--- config.mk ---
export PLATFORM = ihp-sg13g2
export DESIGN_NAME = cache_requester
export DESIGN_NICKNAME = d
export VERILOG_FILES = /design/src/rtl/cache_requester.sv
export SDC_FILE = /design/constraint.sdc
export NUM_CORES = 1
export LEC_CHECK = 0
export ABC_AREA = 1
export BUFFER_PORTS_ARGS = -buffer_cell sg13g2_buf_1
export CAP_MARGIN = 20
export CORE_MARGIN = 22
export CORE_UTILIZATION = 40
export DETAILED_ROUTE_END_ITERATION = 8
export PLACE_DENSITY = 0.59
export SETUP_SLACK_MARGIN = 0.02
export SYNTH_ARGS = -nofsm -noshare
export SYNTH_HDL_FRONTEND = slang
export SYNTH_SLANG_ARGS = --single-unit
--- constraint.sdc ---
create_clock -name clk -period 1.9 [get_ports clk]
set_clock_uncertainty 0.15 [all_clocks]
set_input_delay 0.285 -clock clk [delete_from_list [all_inputs] [get_ports clk]]
set_output_delay 0.285 -clock clk [all_outputs]
set_load 0.01 [all_outputs]
--- src/rtl/cache_requester.sv ---
// cache_requester: initiator side of the row-cache request interface.
// Queues row read / row write / sync requests in a small FIFO and replays them
// onto the RD/WR/sync/RowId interface with a minimum drive time, a fixed idle
// bubble between requests and hold back-pressure. Each completed request
// returns the cache slot (cRowId) sampled on its completion edge.
module cache_requester #(
  parameter int CHWIDTH   = 5,
  parameter int ADDRWIDTH = 17,
  parameter int DEPTH     = 4,
  parameter int MIN_CYC   = 3,
  parameter int GAP_CYC   = 1,
  parameter int TIMEOUT   = 64
) (
  input  logic                 clk,
  input  logic                 rst,
  input  logic                 req_valid,
  output logic                 req_ready,
  input  logic                 req_wr,
  input  logic                 req_sync,
  input  logic [ADDRWIDTH-1:0] req_row,
  output logic                 RD,
  output logic                 WR,
  output logic [ADDRWIDTH-1:0] RowId,
  output logic                 sync,
  input  logic                 hold,
  input  logic [CHWIDTH-1:0]   cRowId,
  output logic                 rsp_valid,
  output logic [CHWIDTH-1:0]   rsp_crow,
  output logic [ADDRWIDTH-1:0] rsp_row,
  output logic [1:0]           rsp_kind,
  output logic                 busy,
  output logic                 timeout_err
);

  localparam int AW = (DEPTH > 1) ? $clog2(DEPTH) : 1;
  localparam int EW = ADDRWIDTH + 2;
  localparam int CW = $clog2(MIN_CYC + 1);
  localparam int GW = $clog2(GAP_CYC + 1);
  localparam int HW = $clog2(TIMEOUT + 1);

  localparam logic [AW:0]   FULL_CNT = (AW+1)'(DEPTH);
  localparam logic [CW-1:0] MIN_C    = CW'(MIN_CYC);
  localparam logic [GW-1:0] GAP_C    = GW'(GAP_CYC);
  localparam logic [HW-1:0] TO_C     = HW'(TIMEOUT);

  typedef enum logic [1:0] {S_IDLE, S_ISSUE, S_GAP} state_t;

  // ---------------------------------------------------------------------------
  // Request FIFO. Entry = {sync, wr, row}; sync entries carry wr = 0, row = 0
  // so the issue path can copy the head straight onto the interface.
  // ---------------------------------------------------------------------------
  logic [EW-1:0] mem_q [DEPTH];
  logic [AW-1:0] wptr_q, rptr_q;
  logic [AW:0]   count_q;
  logic          empty, full, push, pop;
  logic [EW-1:0] head;
  logic          h_sync, h_wr;
  logic [ADDRWIDTH-1:0] h_row;

  assign empty     = (count_q == '0);
  assign full      = (count_q == FULL_CNT);
  assign req_ready = ~full;
  assign push      = req_valid & ~full;
  assign head      = mem_q[rptr_q];
  assign h_sync    = head[EW-1];
  assign h_wr      = head[EW-2];
  assign h_row     = head[ADDRWIDTH-1:0];

  // FIFO storage write; payload is not reset, only the pointers are
  always_ff @(posedge clk) begin
    if (push) mem_q[wptr_q] <= {req_sync, req_wr & ~req_sync,
                                req_sync ? {ADDRWIDTH{1'b0}} : req_row};
  end

  // FIFO pointers and occupancy
  always_ff @(posedge clk or posedge rst) begin
    if (rst) begin
      wptr_q  <= '0;
      rptr_q  <= '0;
      count_q <= '0;
    end else begin
      if (push) wptr_q <= wptr_q + 1'b1;
      if (pop)  rptr_q <= rptr_q + 1'b1;
      case ({push, pop})
        2'b10:   count_q <= count_q + 1'b1;
        2'b01:   count_q <= count_q - 1'b1;
        default: count_q <= count_q;
      endcase
    end
  end

  // ---------------------------------------------------------------------------
  // Issue FSM
  // ---------------------------------------------------------------------------
  state_t state_q, state_d;
  logic   load, done;

  logic                 rd_q, rd_d, wr_q, wr_d, sync_q, sync_d;
  logic [ADDRWIDTH-1:0] rowid_q, rowid_d;
  logic [CW-1:0]        cnt_q, cnt_d;
  logic [GW-1:0]        gcnt_q, gcnt_d;
  logic [HW-1:0]        hcnt_q, hcnt_d;
  logic                 err_q, err_d;
  logic                 rsp_valid_q, rsp_valid_d;
  logic [CHWIDTH-1:0]   rsp_crow_q, rsp_crow_d;
  logic [ADDRWIDTH-1:0] rsp_row_q, rsp_row_d;
  logic [1:0]           rsp_kind_q, rsp_kind_d;

  assign pop = load;

  // State register
  always_ff @(posedge clk or posedge rst) begin
    if (rst) state_q <= S_IDLE;
    else     state_q <= state_d;
  end

  // Next-state: decide when to load the FIFO head and when a request completes
  always_comb begin
    state_d = state_q;
    load    = 1'b0;
    done    = 1'b0;
    case (state_q)
      S_IDLE: begin
        if (!empty) begin
          load    = 1'b1;
          state_d = S_ISSUE;
        end
      end
      S_ISSUE: begin
        if ((cnt_q >= MIN_C) && !hold) begin
          done    = 1'b1;
          state_d = S_GAP;
        end
      end
      S_GAP: begin
        if (gcnt_q >= GAP_C) begin
          if (!empty) begin
            load    = 1'b1;
            state_d = S_ISSUE;
          end else begin
            state_d = S_IDLE;
          end
        end
      end
      default: state_d = S_IDLE;
    endcase
  end

  // Output / counter next values; every interface output is registered below
  always_comb begin
    rd_d        = rd_q;
    wr_d        = wr_q;
    sync_d      = sync_q;
    rowid_d     = rowid_q;
    cnt_d       = cnt_q;
    gcnt_d      = gcnt_q;
    rsp_valid_d = 1'b0;
    rsp_crow_d  = rsp_crow_q;
    rsp_row_d   = rsp_row_q;
    rsp_kind_d  = rsp_kind_q;
    if (load) begin
      rd_d    = ~h_sync & ~h_wr;
      wr_d    = h_wr;
      sync_d  = h_sync;
      rowid_d = h_row;
      cnt_d   = CW'(1);
    end else if (done) begin
      rd_d        = 1'b0;
      wr_d        = 1'b0;
      sync_d      = 1'b0;
      rowid_d     = '0;
      rsp_valid_d = 1'b1;
      rsp_crow_d  = cRowId;
      rsp_row_d   = rowid_q;
      rsp_kind_d  = {sync_q, wr_q};
      gcnt_d      = GW'(1);
    end else if (state_q == S_ISSUE) begin
      if (cnt_q < MIN_C) cnt_d = cnt_q + 1'b1;
    end else if (state_q == S_GAP) begin
      if (gcnt_q < GAP_C) gcnt_d = gcnt_q + 1'b1;
    end

    // Consecutive stalled issue cycles; the flag is sticky until reset
    if ((state_q == S_ISSUE) && hold)
      hcnt_d = (hcnt_q == TO_C) ? hcnt_q : hcnt_q + 1'b1;
    else
      hcnt_d = '0;
    err_d = err_q | (hcnt_d == TO_C);
  end

  // Registered outputs and counters; reset drops any in-flight request
  always_ff @(posedge clk or posedge rst) begin
    if (rst) begin
      rd_q        <= 1'b0;
      wr_q        <= 1'b0;
      sync_q      <= 1'b0;
      rowid_q     <= '0;
      cnt_q       <= '0;
      gcnt_q      <= '0;
      hcnt_q      <= '0;
      err_q       <= 1'b0;
      rsp_valid_q <= 1'b0;
      rsp_crow_q  <= '0;
      rsp_row_q   <= '0;
      rsp_kind_q  <= '0;
    end else begin
      rd_q        <= rd_d;
      wr_q        <= wr_d;
      sync_q      <= sync_d;
      rowid_q     <= rowid_d;
      cnt_q       <= cnt_d;
      gcnt_q      <= gcnt_d;
      hcnt_q      <= hcnt_d;
      err_q       <= err_d;
      rsp_valid_q <= rsp_valid_d;
      rsp_crow_q  <= rsp_crow_d;
      rsp_row_q   <= rsp_row_d;
      rsp_kind_q  <= rsp_kind_d;
    end
  end

  assign RD          = rd_q;
  assign WR          = wr_q;
  assign sync        = sync_q;
  assign RowId       = rowid_q;
  assign rsp_valid   = rsp_valid_q;
  assign rsp_crow    = rsp_crow_q;
  assign rsp_row     = rsp_row_q;
  assign rsp_kind    = rsp_kind_q;
  assign timeout_err = err_q;
  assign busy        = (state_q != S_IDLE) | ~empty;

endmodule

==> results of run 1 <==
## cells in the mapped netlist (all sizes together)
cell type    n  area (sq um)
nand2b       2         18.14
nor2        17         134.3
nor2b       23         212.3
mux2        75          1379
o21ai       49         444.5
a22oi       18         195.3
nand4        2         21.77
dfrbpq     141          6907
nor3         2         32.66
buf         32         469.9
nand2      110         812.9
xor2         1         14.52
tiehi        1         7.258
a21oi       43         390.1
xnor2        6         87.09
inv         48         270.3
nand3       11         99.79
and3         1         12.70
## per-layer routing
metal,vias to the layer above,track usage
Metal4,0,0.001082
Metal3,61,0.1094
Metal2,2013,0.1436
Metal1,2452,-
Metal5,-,0
## sequential cells by signal, summed over array words and instances (netlist names)
signal and flops:
rsp_valid 1, WR 1, rsp_row 17, RD 1, state_q 2, rsp_crow 5, sync 1, count_q 3
mem_q 76, rsp_kind 2, hcnt_q 7, RowId 17, wptr_q 2, cnt_q 2, gcnt_q 1, rptr_q 2
timeout_err 1
## cells in the final DEF, fill, tap and decap left out
master / Yosys / layout
tiehi: 1 / 76
nand3_1: 11 / 11
nor2_1: 14 / 14
dfrbpq_1: 141 / 141
nand2_1: 106 / 106
nand2b_1: 2 / 2
nor2b_2: 1 / 1
buf_8: 11 / 33
a21oi_1: 43 / 43
dlygate4sd3_1: 0 / 5
buf_4: 6 / 1
nor2_2: 3 / 3
mux2_2: 10 / 10
o21ai_1: 49 / 49
and3_1: 1 / 1
inv_2: 2 / 2
xor2_1: 1 / 1
a22oi_1: 18 / 18
buf_16: 0 / 16
inv_1: 45 / 58
nor2b_1: 22 / 22
xnor2_1: 6 / 6
buf_2: 8 / 7
mux2_1: 65 / 65
nor3_2: 2 / 2
nand4_1: 2 / 2
inv_4: 1 / 1
buf_1: 7 / 121
nand2_2: 4 / 4
## per-stage QoR
| step | hold slack (ns) | cell area [sq um] | setup slack [ns] | cells |
|---|---|---|---|---|
| CTS | 0.004307 | 14200 | 0.3368 | 821 |
| global placement | 0.1223 | 12540 | 0.3960 | 754 |
| global route | 0.009429 | 14200 | 0.2611 | 821 |
| floorplan | 0.1295 | 12050 | 0.1195 | 657 |
| detailed placement | 0.1251 | 12540 | 0.3371 | 754 |
| finish | 0.01232 | 14200 | 0.4043 | 821 |
## where the power goes
part / switching, uW / total, uW / internal, uW
clock: 1050 / 3570 / 2510
combinational: 1420 / 2590 / 1180
sequential: 430 / 6150 / 5720
## layout make-up
type	instances	area [sq um]	area share
tie cells	76	551.6	0.03885
repair buffers	134	1038	0.07310
inverters	48	270.3	0.01904
flip-flops and latches	141	6907	0.4865
clock inverters	13	70.76	0.004984
multi-input cells	360	3856	0.2716
clock buffers	49	1504	0.1059
## repair_timing
item | 4_1_cts | 5_1_grt
setup endpoints to repair | 0 | 0
endpoints found under the hold margin | 5 | 0
hold buffers | 5 | 0
## logic make-up after synthesis
family                    count (synthesis)
and+or+nand+nor                         168
DFF                                     141
AOI/OAI and AO/OA                       110
buffers and inverters                    80
muxes                                    75
xor gates and xnor gates                  7
other                                     1
## how the worst max path moves through the flow
stage / end / slack [ns] / cells past startpoint
detailed placement: mem_q[2][10] / 0.34 / 5
global placement: mem_q[2][11] / 0.40 / 5
CTS: mem_q[2][10] / 0.34 / 6
global route: RowId[13] / 0.26 / 7
floorplan: RD / 0.12 / 1
finish: mem_q[2][10] / 0.40 / 6
## worst register-to-register path: cells and delay by family (launching register included)
| family | cells | stage delay [ns] |
|---|---|---|
| simple gates | 4 | 0.61 |
| buf+inv | 1 | 0.25 |
| flops | 1 | 0.21 |
| mux | 1 | 0.17 |
==> impl_metrics.yaml, run 1 <==
global_route:
  grt_pass1_vias: 4971
  antenna_found_initial: 0
  grt_pass1_wl_um: 32510
  grtUsageTotal: 0.06263
  grt_max_degree: 17
  grt_overflow: 0
setup_path:
  worstReg2RegEnd: "mem_q[2][10]"
  rrSetupSlack_ns: 0.40
  reg2reg_depth: 6
  r2r-start: "count_q[0]"
  crit_top_cell: "nand2_2"
  startpoint_type: "register"
  crit_chain: "nor2_2 > nand2_2 > nand2_2 > nor3_2 > buf_4 > mux2_1"
  critPathLaunch: "count_q[0]"
  arrival_ns: 1.59
  critPathKind: "register to register"
  required_ns: 1.99
  path_buf_inv: 1
  setup.worst_path.end_class: "register"
  cp_top_family: "simple AND/OR/NAND/NOR gates"
  path_max_fanout: 8
  worst_path_max_delay_cell: "nor3_2"
  max_stage_delay_ns: 0.36
clock_tree:
  cts_tree: "done"
  clk_pin_slew_ns: 0.03
  cts_resized: 0
  root_buffer: "buf_8"
  cts_max_path_buffers: 3
  post-cts-setup-buffers: 0
  cts_made_buffers: 49
  clock_latency_ns: 0.37
  cts.sinks: 141
  ctsHtreeMaxLevel: 5
detailed_routing:
  routed-wl-metal4_um: 309
  metal2_length_um: 10090
  vias: 4526
  topRoutingLayerUsed: "Metal4"
  drt_first_iter_violations: 205
  wire_per_inst_um: 24.95
  wl_metal3_um: 10080
  drc_errors: 0
  ant_nets: 0
  vias_per_cell: 5.513
  routed_wl_um: 20480
  drt_first_pass_iters: 4
min_path:
  hold_depth: 3
  holdPathEnd: "wptr_q[0]"
  hold_class: "input port to register"
  min_from: "req_valid"
sta:
  min_period_over_period: 0.7872
  rsz0062_at_grt: "no"
  tightest_slew_ns: 0.4161
  fin_crit_ns: 1.496
  final.setup.tns_ns: 0
  drv_fanout: 1
  max_freq_mhz: 668.6
  slew_violations: 0
  slew_headroom: 0.8340
  setup_viol_count_final: 0
  hold_violations: 0
cells_and_area:
  final_layout_size_suffix_gt1_frac: 0.09744
  diodes: 0
  final_util: 0.5038
  final_nets: 838
  syn2layout_area_growth_pct: 23.35
  fill_cells: 1552
synthesis:
  synthMuxAreaShare: 0.1198
  yosysWarnings: 1
  ys_ff_latch: 141
  synth_xor_area_frac: 0.008828
  synthSimpleGateAreaFrac: 0.1168
  ys_types: 27
  synth_compound_area_frac: 0.08948
  avgSynthCellArea_sq_um: 19.78
  ys_seq_area_frac: 0.6001
  synthesis.area_sq_um: 11510
  synth_comb_area_leader: "multiplexers"
  netlist_instances: 582
floorplan:
  dieWidth_um: 213.6
  start_util: 0.4084
  core_area_sq_um: 28180
  io_pins: 76
  dieHeight_um: 213.6
  dieArea_sq_um: 45640
  n_tap_cell: 0
  num_rows: 44
placement:
  place_congestion: 0.5086
  port_buffers: 75
  dp_hpwl_um: 15530
power_and_ir_drop:
  power_density_nw_per_um2: 867.1
  p_leak_uw: 0.9724
  power.total_uw: 12310
  ir_drop_v: 0.01163
status:
  status: "finished, violations left"
  violations: "max-fanout violations"
run:
  drv_cap: 0
Power figures use the tool's default switching activity.
==> run 2: changes to the inputs <==
==> constraint.sdc (replaced) <==
create_clock -name clk -period 1.47 [get_ports clk]
set_clock_uncertainty 0.15 [all_clocks]
set_input_delay 0.2205 -clock clk [delete_from_list [all_inputs] [get_ports clk]]
set_output_delay 0.2205 -clock clk [all_outputs]
set_load 0.01 [all_outputs]
==> run 2 against run 1 <==
Net effect:
- the flow still finishes with violations (max-fanout violations)
- critical path depth decreased by 3
- setup slack worse by 0.31 ns
- first-iteration DRC count is 24% lower
- non-clock buffer count up 21
- combinational power grew 37%
- cell area increased by 2.3%
- clock-buffer cell count unchanged
- flip-flop and latch count unchanged
==> impl_metrics.yaml, run 2 (synthesis gave the netlist of run 1 again) <==
status:
  status: "finished, violations left"
  violations: "max-fanout violations"
setup_path:
  critPathKind: "register to primary output"
  path_max_fanout: 5
  required_ns: 1.10
  arrival_ns: 1.00
  rrSetupSlack_ns: 0.12
  setup.worst_path.end_class: "primary output"
  worstReg2RegEnd: "mem_q[1][18]"
  reg2reg_depth: 10
  r2r-start: "count_q[0]"
  startpoint_type: "register"
power_and_ir_drop:
  power.switching_uw: 3839
  p_int_uw: 12290
  power.total_uw: 16130
  p_leak_uw: 0.9490
  netSwitchingFraction: 0.2380
  clkPwrFrac: 0.287
  ir_drop_v: 0.01718
  seq_power_share: 0.492
  power_density_nw_per_um2: 1110
  p_comb_frac: 0.221
placement:
  port_buffers: 75
  placed_cells: 759
  dp_hpwl_um: 15630
  place_congestion: 0.5283
sta:
  tightest_slew_ns: 0.2665
  hold_violations: 0
  setup_viol_count_final: 0
  drv_fanout: 1
  rsz0062_at_grt: "no"
  final.setup.tns_ns: 0
  slew_headroom: 0.8937
  min_period_over_period: 0.9327
  max_freq_mhz: 729.4
  slew_violations: 0
  fin_crit_ns: 1.371
detailed_routing:
  routed_wl_um: 20760
  vias_per_cell: 5.512
  ant_nets: 0
  drt_first_pass_iters: 4
  drt_first_iter_violations: 155
  wire_per_inst_um: 24.66
  vias: 4641
  drc_errors: 0
cells_and_area:
  layout.cells.non_filler: 842
  final_layout_size_suffix_gt1_frac: 0.1069
  diodes: 0
  syn2layout_area_growth_pct: 26.21
  layout_common_cells: "dfrbpq_1, buf_1, nand2_1"
  fill_cells: 1584
  multi_input_area_sq_um: 3856
  seq_area_sq_um: 6907
  regMostFlops: "mem_q"
  final_nets: 859
  final_common_cell: "dfrbpq_1"
  largest_reg_flops: 76
clock_tree:
  root_buffer: "buf_8"
  cts.sinks: 141
  cts_resized: 0
  cts_tree: "done"
  cts_max_path_buffers: 3
  ctsHtreeMaxLevel: 5
  cts_made_buffers: 49
  clk_pin_slew_ns: 0.02
  clock_latency_ns: 0.38
floorplan:
  num_rows: 44
  dieArea_sq_um: 45640
  dieWidth_um: 213.6
  n_tap_cell: 0
  start_util: 0.4084
  dieHeight_um: 213.6
  io_pins: 76
  core_area_sq_um: 28180
min_path:
  hold_depth: 3
  holdPathEnd: "mem_q[3][8]"
  hold_class: "input port to register"
  min_from: "req_row[8]"
global_route:
  grt_max_degree: 17
  antenna_found_initial: 0
  grt_overflow: 0
  grtUsageTotal: 0.06330
  grt_pass1_vias: 4962
  grt_pass1_wl_um: 32500
run:
  drv_cap: 0
## run 2: through the flow
step,setup WS [ns],hold slack (ns),utilization,area (sq um)
after floorplan,0.2825,0.1295,-,12060
after global placement,0.08462,0.1263,0.4489,12650
after detailed placement,0.03348,0.1306,0.4489,12650
after CTS,0.03023,0.0009761,0.5106,14390
after global routing,0.02166,0.001844,0.5155,14530
final,0.09900,0.01175,0.5155,14530
## run 2: cell type report
| cell class | count | share of cell area |
|---|---|---|
| clock inverters | 13 | 0.004871 |
| inverters | 48 | 0.01873 |
| multi-input cells | 360 | 0.2654 |
| flip-flops and latches | 141 | 0.4755 |
| tie cells | 76 | 0.03797 |
| clock buffers | 49 | 0.1035 |
| repair buffers | 155 | 0.09404 |
## run 2: power groups by stage
| stage | Sequential, uW | Combinational (uW) | Clock, uW |
|---|---|---|---|
| 6_report | 7940 | 3560 | 4630 |
| 5_1_grt | 8060 | 4000 | 4910 |
| 4_1_cts | 7950 | 3560 | 4690 |
| 3_5_place_dp | 7980 | 3520 | 0 |
| 3_3_place_gp | 7950 | 3450 | 0 |
| 2_1_floorplan | 7910 | 2550 | 0 |
## run 2: worst max path at each step
stage | startpoint | endpoint | cells after the start
final | count_q[0] | busy | 3
after global routing | state_q[0] | busy | 3
after CTS | count_q[0] | mem_q[3][13] | 8
after detailed placement | count_q[0] | mem_q[3][12] | 8
after global placement | count_q[0] | mem_q[3][8] | 8
after floorplan | count_q[0] | mem_q[1][10] | 8
## run 2: timing repair
action | 4_1_cts | 5_1_grt
setup endpoints to repair | 0 | 35
hold endpoints to repair | 17 | 7
setup buffers | 0 | 7
hold buffers | 10 | 4
## run 2: per-layer routing
metal | track usage | wire [um] | share of wire | vias up
Metal1 | - | - | - | 2480
Metal2 | 0.1463 | 10030 | 0.48 | 2104
Metal3 | 0.1105 | 10410 | 0.50 | 57
Metal4 | 0 | 323 | 0.016 | 0
Metal5 | 0 | 0 | 0 | -
## run 2: worst max-delay path, stage by stage, from the launching register on
cell	delay [ns]
dfrbpq_1	0.20
nor2_2	0.12
nand4_1	0.18
buf_1	0.14
==> run 3: changes to the inputs <==
--- a/config.mk
+++ b/config.mk
@@ -10,8 +10,10 @@
 export CAP_MARGIN = 20
 export CORE_MARGIN = 22
 export CORE_UTILIZATION = 40
+export CTS_CLUSTER_DIAMETER = 120
 export DETAILED_ROUTE_END_ITERATION = 8
 export PLACE_DENSITY = 0.59
+export REMOVE_ABC_BUFFERS = 1
 export SETUP_SLACK_MARGIN = 0.02
 export SYNTH_ARGS = -nofsm -noshare
 export SYNTH_HDL_FRONTEND = slang
==> run 3 against run 2 <==
Net effect:
- the run still ends with max-fanout violations unresolved
- global-route usage is 0.12 points higher
- register-to-register slack is essentially flat
- sequential power hardly changed
- critical path depth is 3 higher
- maximum frequency grew 1.4%
- hold slack improved by 0.0077 ns
- largest power group unchanged
- utilization about the same
- routed wire length up 1.8%
- total power is 0.24% lower
- setup slack improved by 0.020 ns
- clock-buffer cell count did not move
==> impl_metrics.yaml, run 3 (synthesis gave the netlist of run 1 again) <==
status:
  status: "finished, violations left"
  violations: "max-fanout violations"
setup_path:
  critPathKind: "register to register"
  required_ns: 1.57
  reg2reg_depth: 6
  startpoint_type: "register"
  arrival_ns: 1.45
  path_max_fanout: 6
  setup.worst_path.end_class: "register"
sta:
  max_freq_mhz: 739.9
  holdWs_ns: 0.01949
  fin_crit_ns: 1.351
  min_period_over_period: 0.9194
  tightest_slew_ns: 0.2452
  hold_violations: 0
  slew_violations: 0
  slew_headroom: 0.9022
  setup_viol_count_final: 0
  fin_ws_ns: 0.1186
  rsz0062_at_grt: "no"
  drv_fanout: 1
clock_tree:
  clock_latency_ns: 0.37
  cts_max_path_buffers: 3
  cts_made_buffers: 49
  cts_tree: "done"
  clk_pin_slew_ns: 0.02
  cts.sinks: 141
  ctsHtreeMaxLevel: 5
  root_buffer: "buf_8"
detailed_routing:
  ant_nets: 0
  vias: 4590
  vias_per_cell: 5.471
  drc_errors: 0
  routed_wl_um: 21140
  metal2_length_um: 11040
  routed-wl-metal4_um: 198
  wl_metal3_um: 9901
  drt_first_pass_iters: 4
  wire_per_inst_um: 25.20
  drt_first_iter_violations: 156
floorplan:
  core_area_sq_um: 28180
  num_rows: 44
  dieWidth_um: 213.6
  dieHeight_um: 213.6
  dieArea_sq_um: 45640
  start_util: 0.4084
  n_tap_cell: 0
  io_pins: 76
placement:
  placed_cell_area_sq_um: 12640
  pre_cts_ws_ns: 0.05357
  placed_cells: 757
  place_congestion: 0.5089
  dp_hpwl_um: 15650
  port_buffers: 75
power_and_ir_drop:
  power.switching_uw: 3810
  power_density_nw_per_um2: 1109
  ir_drop_v: 0.01034
  netSwitchingFraction: 0.2368
  p_int_uw: 12280
  seq_power_share: 0.493
  p_comb_frac: 0.219
  p_leak_uw: 0.9501
  clkPwrFrac: 0.288
global_route:
  grt_max_degree: 17
  grt_pass1_vias: 5152
  grtUsageTotal: 0.06452
  antenna_found_initial: 0
  grt_overflow: 0
  grt_pass1_wl_um: 33590
cells_and_area:
  regMostFlops: "mem_q"
  layout.cells.non_filler: 839
  final_nets: 856
  layout_common_cells: "dfrbpq_1, buf_1, nand2_1"
  fin_area_sq_um: 14520
  final_common_cell: "dfrbpq_1"
  final_layout_size_suffix_gt1_frac: 0.1049
  diodes: 0
  largest_reg_flops: 76
  syn2layout_area_growth_pct: 26.10
run:
  drv_cap: 0
min_path:
  hold_depth: 3
  hold_class: "input port to register"
run 3: what timing repair did:
item	CTS	global route
setup endpoints to repair	0	15
setup buffers	0	3
hold endpoints to repair	31	0
hold buffers	17	0
gates resized for setup	0	1
run 3: final cells by class:
cell class	instances	area, sq um
fillers	1576	13670
flip-flops and latches	141	6907
multi-input cells	360	3856
clock buffers	49	1504
repair buffers	152	1355
tie cells	76	551.6
inverters	48	270.3
clock inverters	13	70.76
run 3: critical path, stage by stage (launching register included):
cell      delay (ns)
dfrbpq_1        0.20
nor2_2          0.08
nand2_2         0.04
nand2_2         0.12
nor3_2          0.18
buf_1           0.25
mux2_1          0.21
run 3: final timing paths:
check | start | to | slack (ns)
hold / removal | req_row[13] | mem_q[3][13] | 0.02
hold reg to reg | timeout_err | timeout_err | 0.13
setup reg to reg | count_q[0] | mem_q[2][2] | 0.12
max in group asynchronous | rst | RowId[5] | 0.76
min in group asynchronous | rst | RowId[9] | 0.03
setup / recovery | count_q[0] | mem_q[2][2] | 0.12
run 3: metal layers:
layer / global-route usage / vias to the layer above / part of all wire
Metal1: - / 2471 / -
Metal2: 0.1537 / 2090 / 0.52
Metal3: 0.1087 / 29 / 0.47
Metal4: 0.0005899 / 0 / 0.0094
Metal5: 0 / - / 0
run 3: power by group through the flow:
stage | Clock (uW) | Sequential (uW) | Combinational [uW]
after floorplan | 0 | 8000 | 2120
after global placement | 0 | 7950 | 3460
after detailed placement | 0 | 7980 | 3520
after CTS | 4690 | 7950 | 3580
after global routing | 4890 | 8070 | 3960
final | 4640 | 7930 | 3520
run 3: through the flow:
stage               power, uW  setup TNS, ns    util
CTS                     16230              0  0.5142
detailed placement      11500              0  0.4485
floorplan               10110         -18.90       -
finish                  16090              0  0.5151
global route            16910              0  0.5151
global placement        11410              0  0.4485
